$ cat src/rtl/logic_gate_pkg.sv
// rtl/logic_gate_pkg.sv - op encoding shared by the logic gate unit and its core
package logic_gate_pkg;

    localparam int OP_W = 3;

    typedef enum logic [OP_W-1:0] {
        OP_NAND = 3'd0,
        OP_NOR  = 3'd1,
        OP_AND  = 3'd2,
        OP_OR   = 3'd3,
        OP_XOR  = 3'd4,
        OP_XNOR = 3'd5,
        OP_NOTA = 3'd6,
        OP_PASS = 3'd7
    } op_e;

endpackage

$ cat src/rtl/logic_gate_core.sv
// rtl/logic_gate_core.sv - combinational bitwise gate selected by op
module logic_gate_core
    import logic_gate_pkg::*;
#(
    parameter int WIDTH = 8
) (
    input  logic [OP_W-1:0]  op,
    input  logic [WIDTH-1:0] a,
    input  logic [WIDTH-1:0] eb,
    output logic [WIDTH-1:0] result
);

    always_comb begin
        result = '0;
        case (op_e'(op))
            OP_NAND: result = ~(a & eb);
            OP_NOR:  result = ~(a | eb);
            OP_AND:  result = a & eb;
            OP_OR:   result = a | eb;
            OP_XOR:  result = a ^ eb;
            OP_XNOR: result = ~(a ^ eb);
            OP_NOTA: result = ~a;
            OP_PASS: result = a;
            default: result = '0;
        endcase
    end

endmodule

$ cat src/rtl/logic_gate_unit.sv
// rtl/logic_gate_unit.sv - registered valid/ready gate unit with accumulator; LOGIC_GATE_UNIT_FLAGS_EN adds result flags
module logic_gate_unit
    import logic_gate_pkg::*;
#(
    parameter int WIDTH = 8
) (
    input  logic             clk,
    input  logic             rst_n,
    input  logic             in_valid,
    output logic             in_ready,
    input  logic [WIDTH-1:0] a,
    input  logic [WIDTH-1:0] b,
    input  logic [OP_W-1:0]  op,
    input  logic             acc_mode,
    input  logic             acc_clr,
    output logic             out_valid,
    input  logic             out_ready,
    output logic [WIDTH-1:0] y
`ifdef LOGIC_GATE_UNIT_FLAGS_EN
    ,
    output logic             flag_zero,
    output logic             flag_ones,
    output logic             flag_parity
`endif
);

    logic             valid_q, valid_d;
    logic [WIDTH-1:0] y_q, y_d;
    logic [WIDTH-1:0] acc_q, acc_d;
    logic [WIDTH-1:0] eb;
    logic [WIDTH-1:0] result;
    logic             accept;

    assign in_ready = !valid_q || out_ready;
    assign accept   = in_valid && in_ready;
    // A clear coinciding with an accumulate beat makes that beat see zero.
    assign eb       = acc_mode ? (acc_clr ? '0 : acc_q) : b;

    logic_gate_core #(.WIDTH(WIDTH)) u_core (
        .op     (op),
        .a      (a),
        .eb     (eb),
        .result (result)
    );

    always_comb begin
        valid_d = valid_q;
        y_d     = y_q;
        acc_d   = acc_q;
        if (accept) begin
            valid_d = 1'b1;
            y_d     = result;
        end else if (out_ready) begin
            valid_d = 1'b0;
        end
        if (accept && acc_mode) begin
            acc_d = result;
        end else if (acc_clr) begin
            acc_d = '0;
        end
    end

    always_ff @(posedge clk or negedge rst_n) begin
        if (!rst_n) begin
            valid_q <= 1'b0;
            y_q     <= '0;
            acc_q   <= '0;
        end else begin
            valid_q <= valid_d;
            y_q     <= y_d;
            acc_q   <= acc_d;
        end
    end

    assign out_valid = valid_q;
    assign y         = y_q;

`ifdef LOGIC_GATE_UNIT_FLAGS_EN
    logic flag_zero_q, flag_zero_d;
    logic flag_ones_q, flag_ones_d;
    logic flag_parity_q, flag_parity_d;

    always_comb begin
        flag_zero_d   = flag_zero_q;
        flag_ones_d   = flag_ones_q;
        flag_parity_d = flag_parity_q;
        if (accept) begin
            flag_zero_d   = (result == '0);
            flag_ones_d   = (result == '1);
            flag_parity_d = ^result;
        end
    end

    always_ff @(posedge clk or negedge rst_n) begin
        if (!rst_n) begin
            flag_zero_q   <= 1'b0;
            flag_ones_q   <= 1'b0;
            flag_parity_q <= 1'b0;
        end else begin
            flag_zero_q   <= flag_zero_d;
            flag_ones_q   <= flag_ones_d;
            flag_parity_q <= flag_parity_d;
        end
    end

    assign flag_zero   = flag_zero_q;
    assign flag_ones   = flag_ones_q;
    assign flag_parity = flag_parity_q;
`endif

endmodule

$ cat config.mk
export PLATFORM = asap7
export DESIGN_NAME = logic_gate_unit
export DESIGN_NICKNAME = d
export VERILOG_FILES = /design/src/rtl/logic_gate_pkg.sv /design/src/rtl/logic_gate_core.sv /design/src/rtl/logic_gate_unit.sv
export SDC_FILE = /design/constraint.sdc
export NUM_CORES = 1
export LEC_CHECK = 0
export ABC_AREA = 1
export BUFFER_PORTS_ARGS = -buffer_cell BUFx4_ASAP7_75t_R
export CORE_UTILIZATION = 59
export CORNER = TC
export CTS_CLUSTER_DIAMETER = 8
export DETAILED_ROUTE_END_ITERATION = 16
export PLACE_DENSITY = 0.83
export SLEW_MARGIN = 15
export SYNTH_ARGS = -nofsm -noshare
export SYNTH_HDL_FRONTEND = slang
export SYNTH_SLANG_ARGS = --single-unit
$ cat constraint.sdc
# times in ps, capacitances in fF
create_clock -name clk -period 240 [get_ports clk]
set_input_delay 24 -clock clk [delete_from_list [all_inputs] [get_ports clk]]
set_output_delay 24 -clock clk [all_outputs]
set_load 0.5 [all_outputs]
---- After elaboration in Yosys (flattened, before gate mapping) ----
Cells that the tools add are included.
Widths: inputs -> output; s select.
cells by class
  eq/ne operators ......................... 7
  multiplexer cells ....................... 6
  bitwise gates (word level) .............. 7
  reductions and logical operators ........ 6
operator list
  kind                number
  $pmux 8 s8          1
  $not 8->8           4
  $mux 8              3
  $eq 3x3->1 const B  4
  $and 8x8->8         1
  $or 8x8->8          1
  $xor 8x8->8         1
  $eq 3x2->1 const B  2
  $eq 3x1->1 const B  1
  $logic_not 3->1     1
  $logic_and 1x1->1   2
  $mux 1              2
  $reduce_bool 2->1   1
  $logic_not 1->1     1
  $logic_or 1x1->1    1
word-level totals
  register bits ........................... 17
  output and inout port bits .............. 10
  logic and storage cells ................. 29

---- Logic depth before layout (Yosys ltp) ----
Gate-level depths: netlist (run 1).
  word-level depth ........................ 6
  mapped depth ............................ 10

---- Hierarchy ----
Synthesis (run 1) repeated with hierarchy kept, for this count alone.
second synthesis, totals
  cell total of the unflattened synthesis .. 288
  area, all modules ....................... 34.496 um^2
modules (own cells, without submodules)
  module           instances  cells each  area each (um^2)  sequential area each (um^2)
  logic_gate_core  1          184         19.873            0.000
  logic_gate_unit  1          104         14.624            6.444

---- Worst setup path before layout (run 1) ----
Ideal clock, no wire load.
  path type ............................... reg2reg
  start ................................... register valid_q (netlist: out_valid)
  end ..................................... register acc_q[5]
  library setup time ...................... 21.0 ps
  arrival time ............................ 199.2 ps
  required time ........................... 219.0 ps
  slack ................................... 19.8 ps
  stages on the path, launching flop included .. 8
  path buffers ............................ 2
  clock period less this slack ............ 220.2 ps
  cells stage by stage .................... DFFASRHQNx1 INVx1 NAND2x1 AND3x1 BUFx2 BUFx10 OR3x1 NAND2x2
on the way
  longest elaborated chain between the ends .. 5
RTL lines
  what                    line                   RTL
  from (decl)             logic_gate_unit.sv:27  logic valid_q, valid_d;
  from (signal assigned)  logic_gate_unit.sv:69  valid_q <= valid_d;
  $logic_not 1->1         logic_gate_unit.sv:34  assign in_ready = !valid_q || out_ready;
  $logic_or 1x1->1        logic_gate_unit.sv:34
  $logic_and 1x1->1       logic_gate_unit.sv:35  assign accept = in_valid && in_ready;
  $logic_and 1x1->1       logic_gate_unit.sv:56  if (accept && acc_mode) begin
  $mux 8                  logic_gate_unit.sv:56
  net acc_d[5]            logic_gate_unit.sv:29  logic [WIDTH-1:0] acc_q, acc_d;
  to (signal assigned)    logic_gate_unit.sv:67  acc_q <= '0;
  to (signal assigned)    logic_gate_unit.sv:71  acc_q <= acc_d;
  to (decl)               logic_gate_unit.sv:29
The timed path passes the listed nets, and every way through them passes these cells.
A chain may end at the register's enable or synchronous reset.

---- Worst setup path in the final report (run 1) ----
  start ................................... register acc_q[7]
  end ..................................... register y_q[7] (netlist: y[7])
on the way
  longest elaborated chain between the ends .. 5
  elaborated cells between the ends (all ways) .. 9
  those cells by class .................... mux (3); bitwise (6)
RTL lines
  what                                 line                                                                 RTL
  $mux 8 (*)                           n/a
  $mux 8 (*)                           logic_gate_unit.sv:37                                                assign eb = acc_mode ? (acc_clr ? '0 : acc_q) : b;
  $xor 8x8->8 (tied with other cells)  logic_gate_core.sv:20, logic_gate_core.sv:21
  $not 8->8, on equally long branches  logic_gate_core.sv:21, logic_gate_core.sv:16, logic_gate_core.sv:17
  $pmux 8 s8 (*)                       logic_gate_core.sv:15                                                case (op_e'(op))
  to (signal assigned)                 logic_gate_unit.sv:70                                                y_q <= y_d;
  to (decl)                            logic_gate_unit.sv:28                                                logic [WIDTH-1:0] y_q, y_d;
Mark *: on every way between the ends. The rest lies on a longest branch, timed or not.

==> results.cfg, run 1 <==
[placement]
globalplace.congestion = 0.5331
hpwlAfterDp_um = 462.8
dpl_cell_area_um2 = 38.74
io_buffers = 34
pre_cts_slack_ps = -7.083

[power_and_ir_drop]
total_power_mw = 0.2962
power.leakage_nw = 27.64
combPwrFrac = 0.564
swShare = 0.4361
seqPwrFrac = 0.295
vdd_drop_max_mv = 1.622
internal-power_mw = 0.1670
p_per_area_mw_per_mm2 = 7561
switchingPower_mw = 0.1292
clkPwrFrac = 0.141

[logic_synthesis]
syn_avg_cell_area_um2 = 0.1199
yosysSeqAreaShare = 0.1906
synth_warnings = 1
ys_types = 24
yosys_register_bits = 17
postSynthCellCount = 282
syn_area_um2 = 33.81

[clock_tree]
cts_made_buffers = 3
htree_levels = 1
clock_latency_ps = 43
cts_tree = built
cts_setup_buffers = 0
clk_pin_slew_worst_paths_ps = 28
cts_root_buf = BUFx2
clockBufferDepth = 2
cts_sinks = 17

[detailed_routing]
vias = 2240
wl_m3_um = 273
route.m4.wl_um = 38
wl_per_cell_um = 1.398
antenna_left = 0
routed_wl_um = 541
viasPerCell = 5.788
dr.pass1.iters = 2
drt_iter0_drc = 8
drc_errors = 0
wl_m2_um = 217

[final_layout]
fillerInstances = 318
n_antenna_cell = 0
area_delta_synth_final_pct = 15.87
drive_gt1_frac = 0.3123
fin_util = 0.7160
nets = 359
final_area_um2 = 39.18

[floorplanning]
die-area_um2 = 91.58
boundaryPins = 35
row_count = 27
die_x_um = 9.570
start_util = 0.6179
fp.coreArea_um2 = 54.72
dieHeight_um = 9.570

[worst_setup_path]
startpoint = acc_q[7]
critPathMaxStageDelay_ps = 69
end_kind = register
path_buf_inv = 0
crit_type = reg2reg
crit_required_ps = 270
path_cells = OAI21x1, NAND2x2, NOR2x2, AND2x2, NOR2x1, NAND2x1, OAI21x1, NAND2x2
cp_top_family = simple AND/OR/NAND/NOR gates
crit_fanout = 4
cp_slowest_cell = DFFASRHQNx1
arrival_ps = 266
r2r_start = acc_q[7]
start_kind = register

[timing]
max_freq_mhz = 4237
setup_viol = 0
relSlewSlack = 0.7063
setup_slack_ps = 3.986
finalCriticalPeriod_ps = 236.0
slew_violations = 0
min_period_over_period = 0.9834
skew_ps = 2.921
hold_viol_final = 0
worst_pin_slew_ps = 94.00
rsz0062_at_grt = true
fin_hold_ws_ps = 9.430

[grt]
grt_max_degree = 18
first_global_vias = 2106
grt_usage = 0.07847
gr-total-overflow = 0
grt_pass1_wl_um = 921

[run]
drv_cap = 0

[outcome]
status = complete, no violations

[hold_path]
min_path_type = in2reg
hp-start = out_ready
-- power groups by stage --
stage / sequential, mW / clock (mW) / combinational [mW]
6_report: 0.0874 / 0.0418 / 0.167
5_1_grt: 0.0882 / 0.0442 / 0.175
4_1_cts: 0.0875 / 0.0418 / 0.168
3_5_place_dp: 0.0893 / 0 / 0.168
3_3_place_gp: 0.0893 / 0 / 0.166
2_1_floorplan: 0.0882 / 0 / 0.133
-- cells in the mapped netlist, drive strengths merged --
master,n,area (um^2)
BUF,14,1.954
AND3,4,0.3499
NAND2,67,7.727
DFFASRHQN,17,6.444
AOI21,8,0.9331
OR3,10,0.8748
OAI21,40,4.666
NOR2,65,6.328
AND2,9,0.9040
TIEHI,1,0.04374
INV,30,1.516
AO21,9,0.7873
NOR3,8,1.283
-- routing by layer --
layer | vias to the layer above | GRT usage | part of all wire
M1 | 964 | - | -
M2 | 1191 | 0.1762 | 0.40
M3 | 72 | 0.1650 | 0.50
M4 | 13 | 0.01700 | 0.070
M5 | 0 | 0.02015 | 0.020
M6 | 0 | 0 | 0
M7 | - | 0 | 0
-- what timing repair did --
item | in CTS | in global routing
hold buffers | 2 | 0
endpoints found under the setup margin | 0 | 3
gates resized for setup | 0 | 0
hold endpoints to repair | 17 | 0
-- worst min-delay path, cell delays in order --
cell    delay [ps]
BUFx4           19
INVx1            8
AO21x1          20
-- per-stage QoR --
stage	TNS, ps	instances
2_1_floorplan	0	298
3_3_place_gp	-23.74	381
3_5_place_dp	-57.01	381
4_1_cts	0	387
5_1_grt	-9.482	387
6_report	0	387
-- area by class of cell --
class,instances,area (um^2),area share
inverters,30,1.516,0.03870
clock buffers,4,0.2916,0.007443
repair buffers,45,4.753,0.1213
multi-input cells,220,23.85,0.6089
flip-flops and latches,17,6.444,0.1645
tie cells,17,0.7436,0.01898
well taps,54,1.575,0.04019
-- sequential cells by signal (all words and copies together) (netlist names) --
| signal | flops |
|---|---|
| acc_q | 8 |
| y | 8 |
| out_valid | 1 |
-- cell usage in the layout, fill, tap and decap left out, types with 2 or more instances in the layout --
cell	count
AND2x4	2
NAND2x1	35
BUFx6f	6
AOI21x1	8
INVx1	27
BUFx4	34
TIEHIx1	17
OR3x1	10
BUFx3	3
NOR3x1	8
BUFx2	6
AO21x1	9
NAND2x2	32
NOR2x2	11
OAI21x1	40
NOR2x1	54
AND3x1	4
DFFASRHQNx1	17
AND2x2	7
-- path summary, 6_finish.rpt --
path | end | cells past startpoint | slack, ps
setup / recovery | y[7] | 8 | 4
hold / removal | out_valid | 3 | 9
setup reg to reg | y[7] | 8 | 4
hold reg to reg | y[4] | 2 | 71
max in group asynchronous | y[5] | 3 | 197
min in group asynchronous | y[0] | 3 | 19
-- kinds of logic (layout without fill, tap and decap cells) --
family,count (synthesis),in the layout,share of synthesized area
AO/OA/AOI/OAI,57,57,0.1889
other,1,17,0.001294
flip-flops,17,17,0.1906
buffers and inverters,44,79,0.1026
AND/OR/NAND/NOR,163,163,0.5166
Power figures use the tool's default switching activity.
==> inputs of run 2 (changes only) <==
PLACE_DENSITY = default   (was 0.83)
PLACE_DENSITY_LB_ADDON = 0.12   (was default)
==> run 2 against run 1 <==
Against the previous run: first-iteration DRC count up 110%; clock-buffer cell count did not move; via count up 2.2%; die area did not move; cell area increased by 0.15%; utilization rose by 0.11 points; power increased by 0.46%; worst setup slack better by 0.082 ps; maximum frequency is essentially flat; critical endpoint is now y[5]; largest cell class unchanged; largest power group unchanged.
==> results.cfg, run 2 (synthesis gave the netlist of run 1 again) <==
[outcome]
status = complete, no violations

[final_layout]
nets = 359
final_area_um2 = 39.23
n_antenna_cell = 0
final_cell_count_no_fill = 387
drive_gt1_frac = 0.3153
mostFrequentLayoutCells = NOR2x1, OAI21x1, NAND2x1, BUFx4, NAND2x2
area_delta_synth_final_pct = 16.04
final_common_cell = NOR2x1

[timing]
min_period_over_period = 0.9831
worst_pin_slew_ps = 91.71
rsz0062_at_grt = true
relSlewSlack = 0.7134
max_freq_mhz = 4239
slew_violations = 0
finalCriticalPeriod_ps = 235.9
hold_viol_final = 0
skew_ps = 2.764
setup_viol = 0

[floorplanning]
start_util = 0.6179
fp.coreArea_um2 = 54.72
dieHeight_um = 9.570
die_x_um = 9.570
row_count = 27
boundaryPins = 35
die-area_um2 = 91.58

[grt]
grt_pass1_wl_um = 937
grt_max_degree = 18
gr-total-overflow = 0
first_global_vias = 2118
grt_usage = 0.07895

[hold_path]
min_path_type = in2reg

[clock_tree]
clockBufferDepth = 2
clock_latency_ps = 44
cts_sinks = 17
cts_tree = built
cts_root_buf = BUFx2
cts_setup_buffers = 0
htree_levels = 1
cts_made_buffers = 3
clk_pin_slew_worst_paths_ps = 29

[placement]
place_inst = 381
dpl_cell_area_um2 = 38.74
globalplace.congestion = 0.5493
io_buffers = 34
hpwlAfterDp_um = 471.7

[detailed_routing]
antenna_left = 0
viasPerCell = 5.915
routed_wl_um = 540
wl_m3_um = 263
vias = 2289
wl_m2_um = 221
dr.pass1.iters = 3
drc_errors = 0
drt_iter0_drc = 17
wl_per_cell_um = 1.395
route.m4.wl_um = 41

[worst_setup_path]
end_kind = register
arrival_ps = 267
start_kind = register
crit_type = reg2reg
crit_required_ps = 271
crit_fanout = 4

[run]
drv_cap = 0

[power_and_ir_drop]
power.leakage_nw = 27.68
p_per_area_mw_per_mm2 = 7584
vdd_drop_max_mv = 1.336
## run 2: critical path, cell delays in order (launching register included)
cell and delay, ps:
DFFASRHQNx1 71, OAI21x1 30, NAND2x2 15, NOR2x2 18, AND2x2 25, NOR2x1 10
NAND2x1 20, OAI21x1 18, NAND2x2 13
## run 2: power by group
part / internal (mW) / leakage [nW] / switching, mW / total [mW]
combinational: 0.0700 / 24.6 / 0.0970 / 0.167
sequential: 0.0799 / 2.86 / 0.00769 / 0.0876
clock: 0.0170 / 0.273 / 0.0260 / 0.0430
total: 0.167 / 27.7 / 0.131 / 0.298
## run 2: worst paths after layout
kind,startpoint,end,slack [ps],cells past startpoint
max,acc_q[5],y[5],4,8
min,in_valid,out_valid,10,2
max reg2reg,acc_q[5],y[5],4,8
min reg2reg,y[1],y[1],70,2
max in group asynchronous,rst_n,acc_q[1],199,3
min in group asynchronous,rst_n,y[4],18,3
## run 2: area by class of cell
class / instances / area (um^2)
Multi-Input combinational cell: 220 / 23.91
Inverter: 30 / 1.516
Timing Repair Buffer: 45 / 4.753
Clock buffer: 4 / 0.2916
Tap cell: 54 / 1.575
Fill cell: 336 / 15.48
Tie cell: 17 / 0.7436
Sequential cell: 17 / 6.444
## run 2: metal layers
layer | GRT usage | share of wire | vias up
M7 | 0 | 0 | -
M6 | 0 | 0 | 0
M5 | 0.02063 | 0.024 | 0
M4 | 0.02021 | 0.076 | 14
M3 | 0.1527 | 0.49 | 88
M2 | 0.1897 | 0.41 | 1223
M1 | - | - | 964
## run 2: through the flow
step	setup slack, ps	util	setup TNS, ps	power (mW)	hold WS, ps
after global placement	-3.450	0.7080	-29.60	0.2545	32.03
final	4.068	0.7170	0	0.2976	10.28
after CTS	3.247	0.7160	0	0.2978	8.240
after floorplan	19.75	-	0	0.2210	2.837
after global routing	-1.421	0.7170	-1.421	0.3092	8.437
after detailed placement	-7.820	0.7080	-67.51	0.2567	32.20
## run 2: what timing repair did
item | 4_1_cts | 5_1_grt
setup endpoints to repair | 0 | 2
resized for setup | 0 | 1
hold endpoints to repair | 17 | 0
hold buffers | 2 | 0
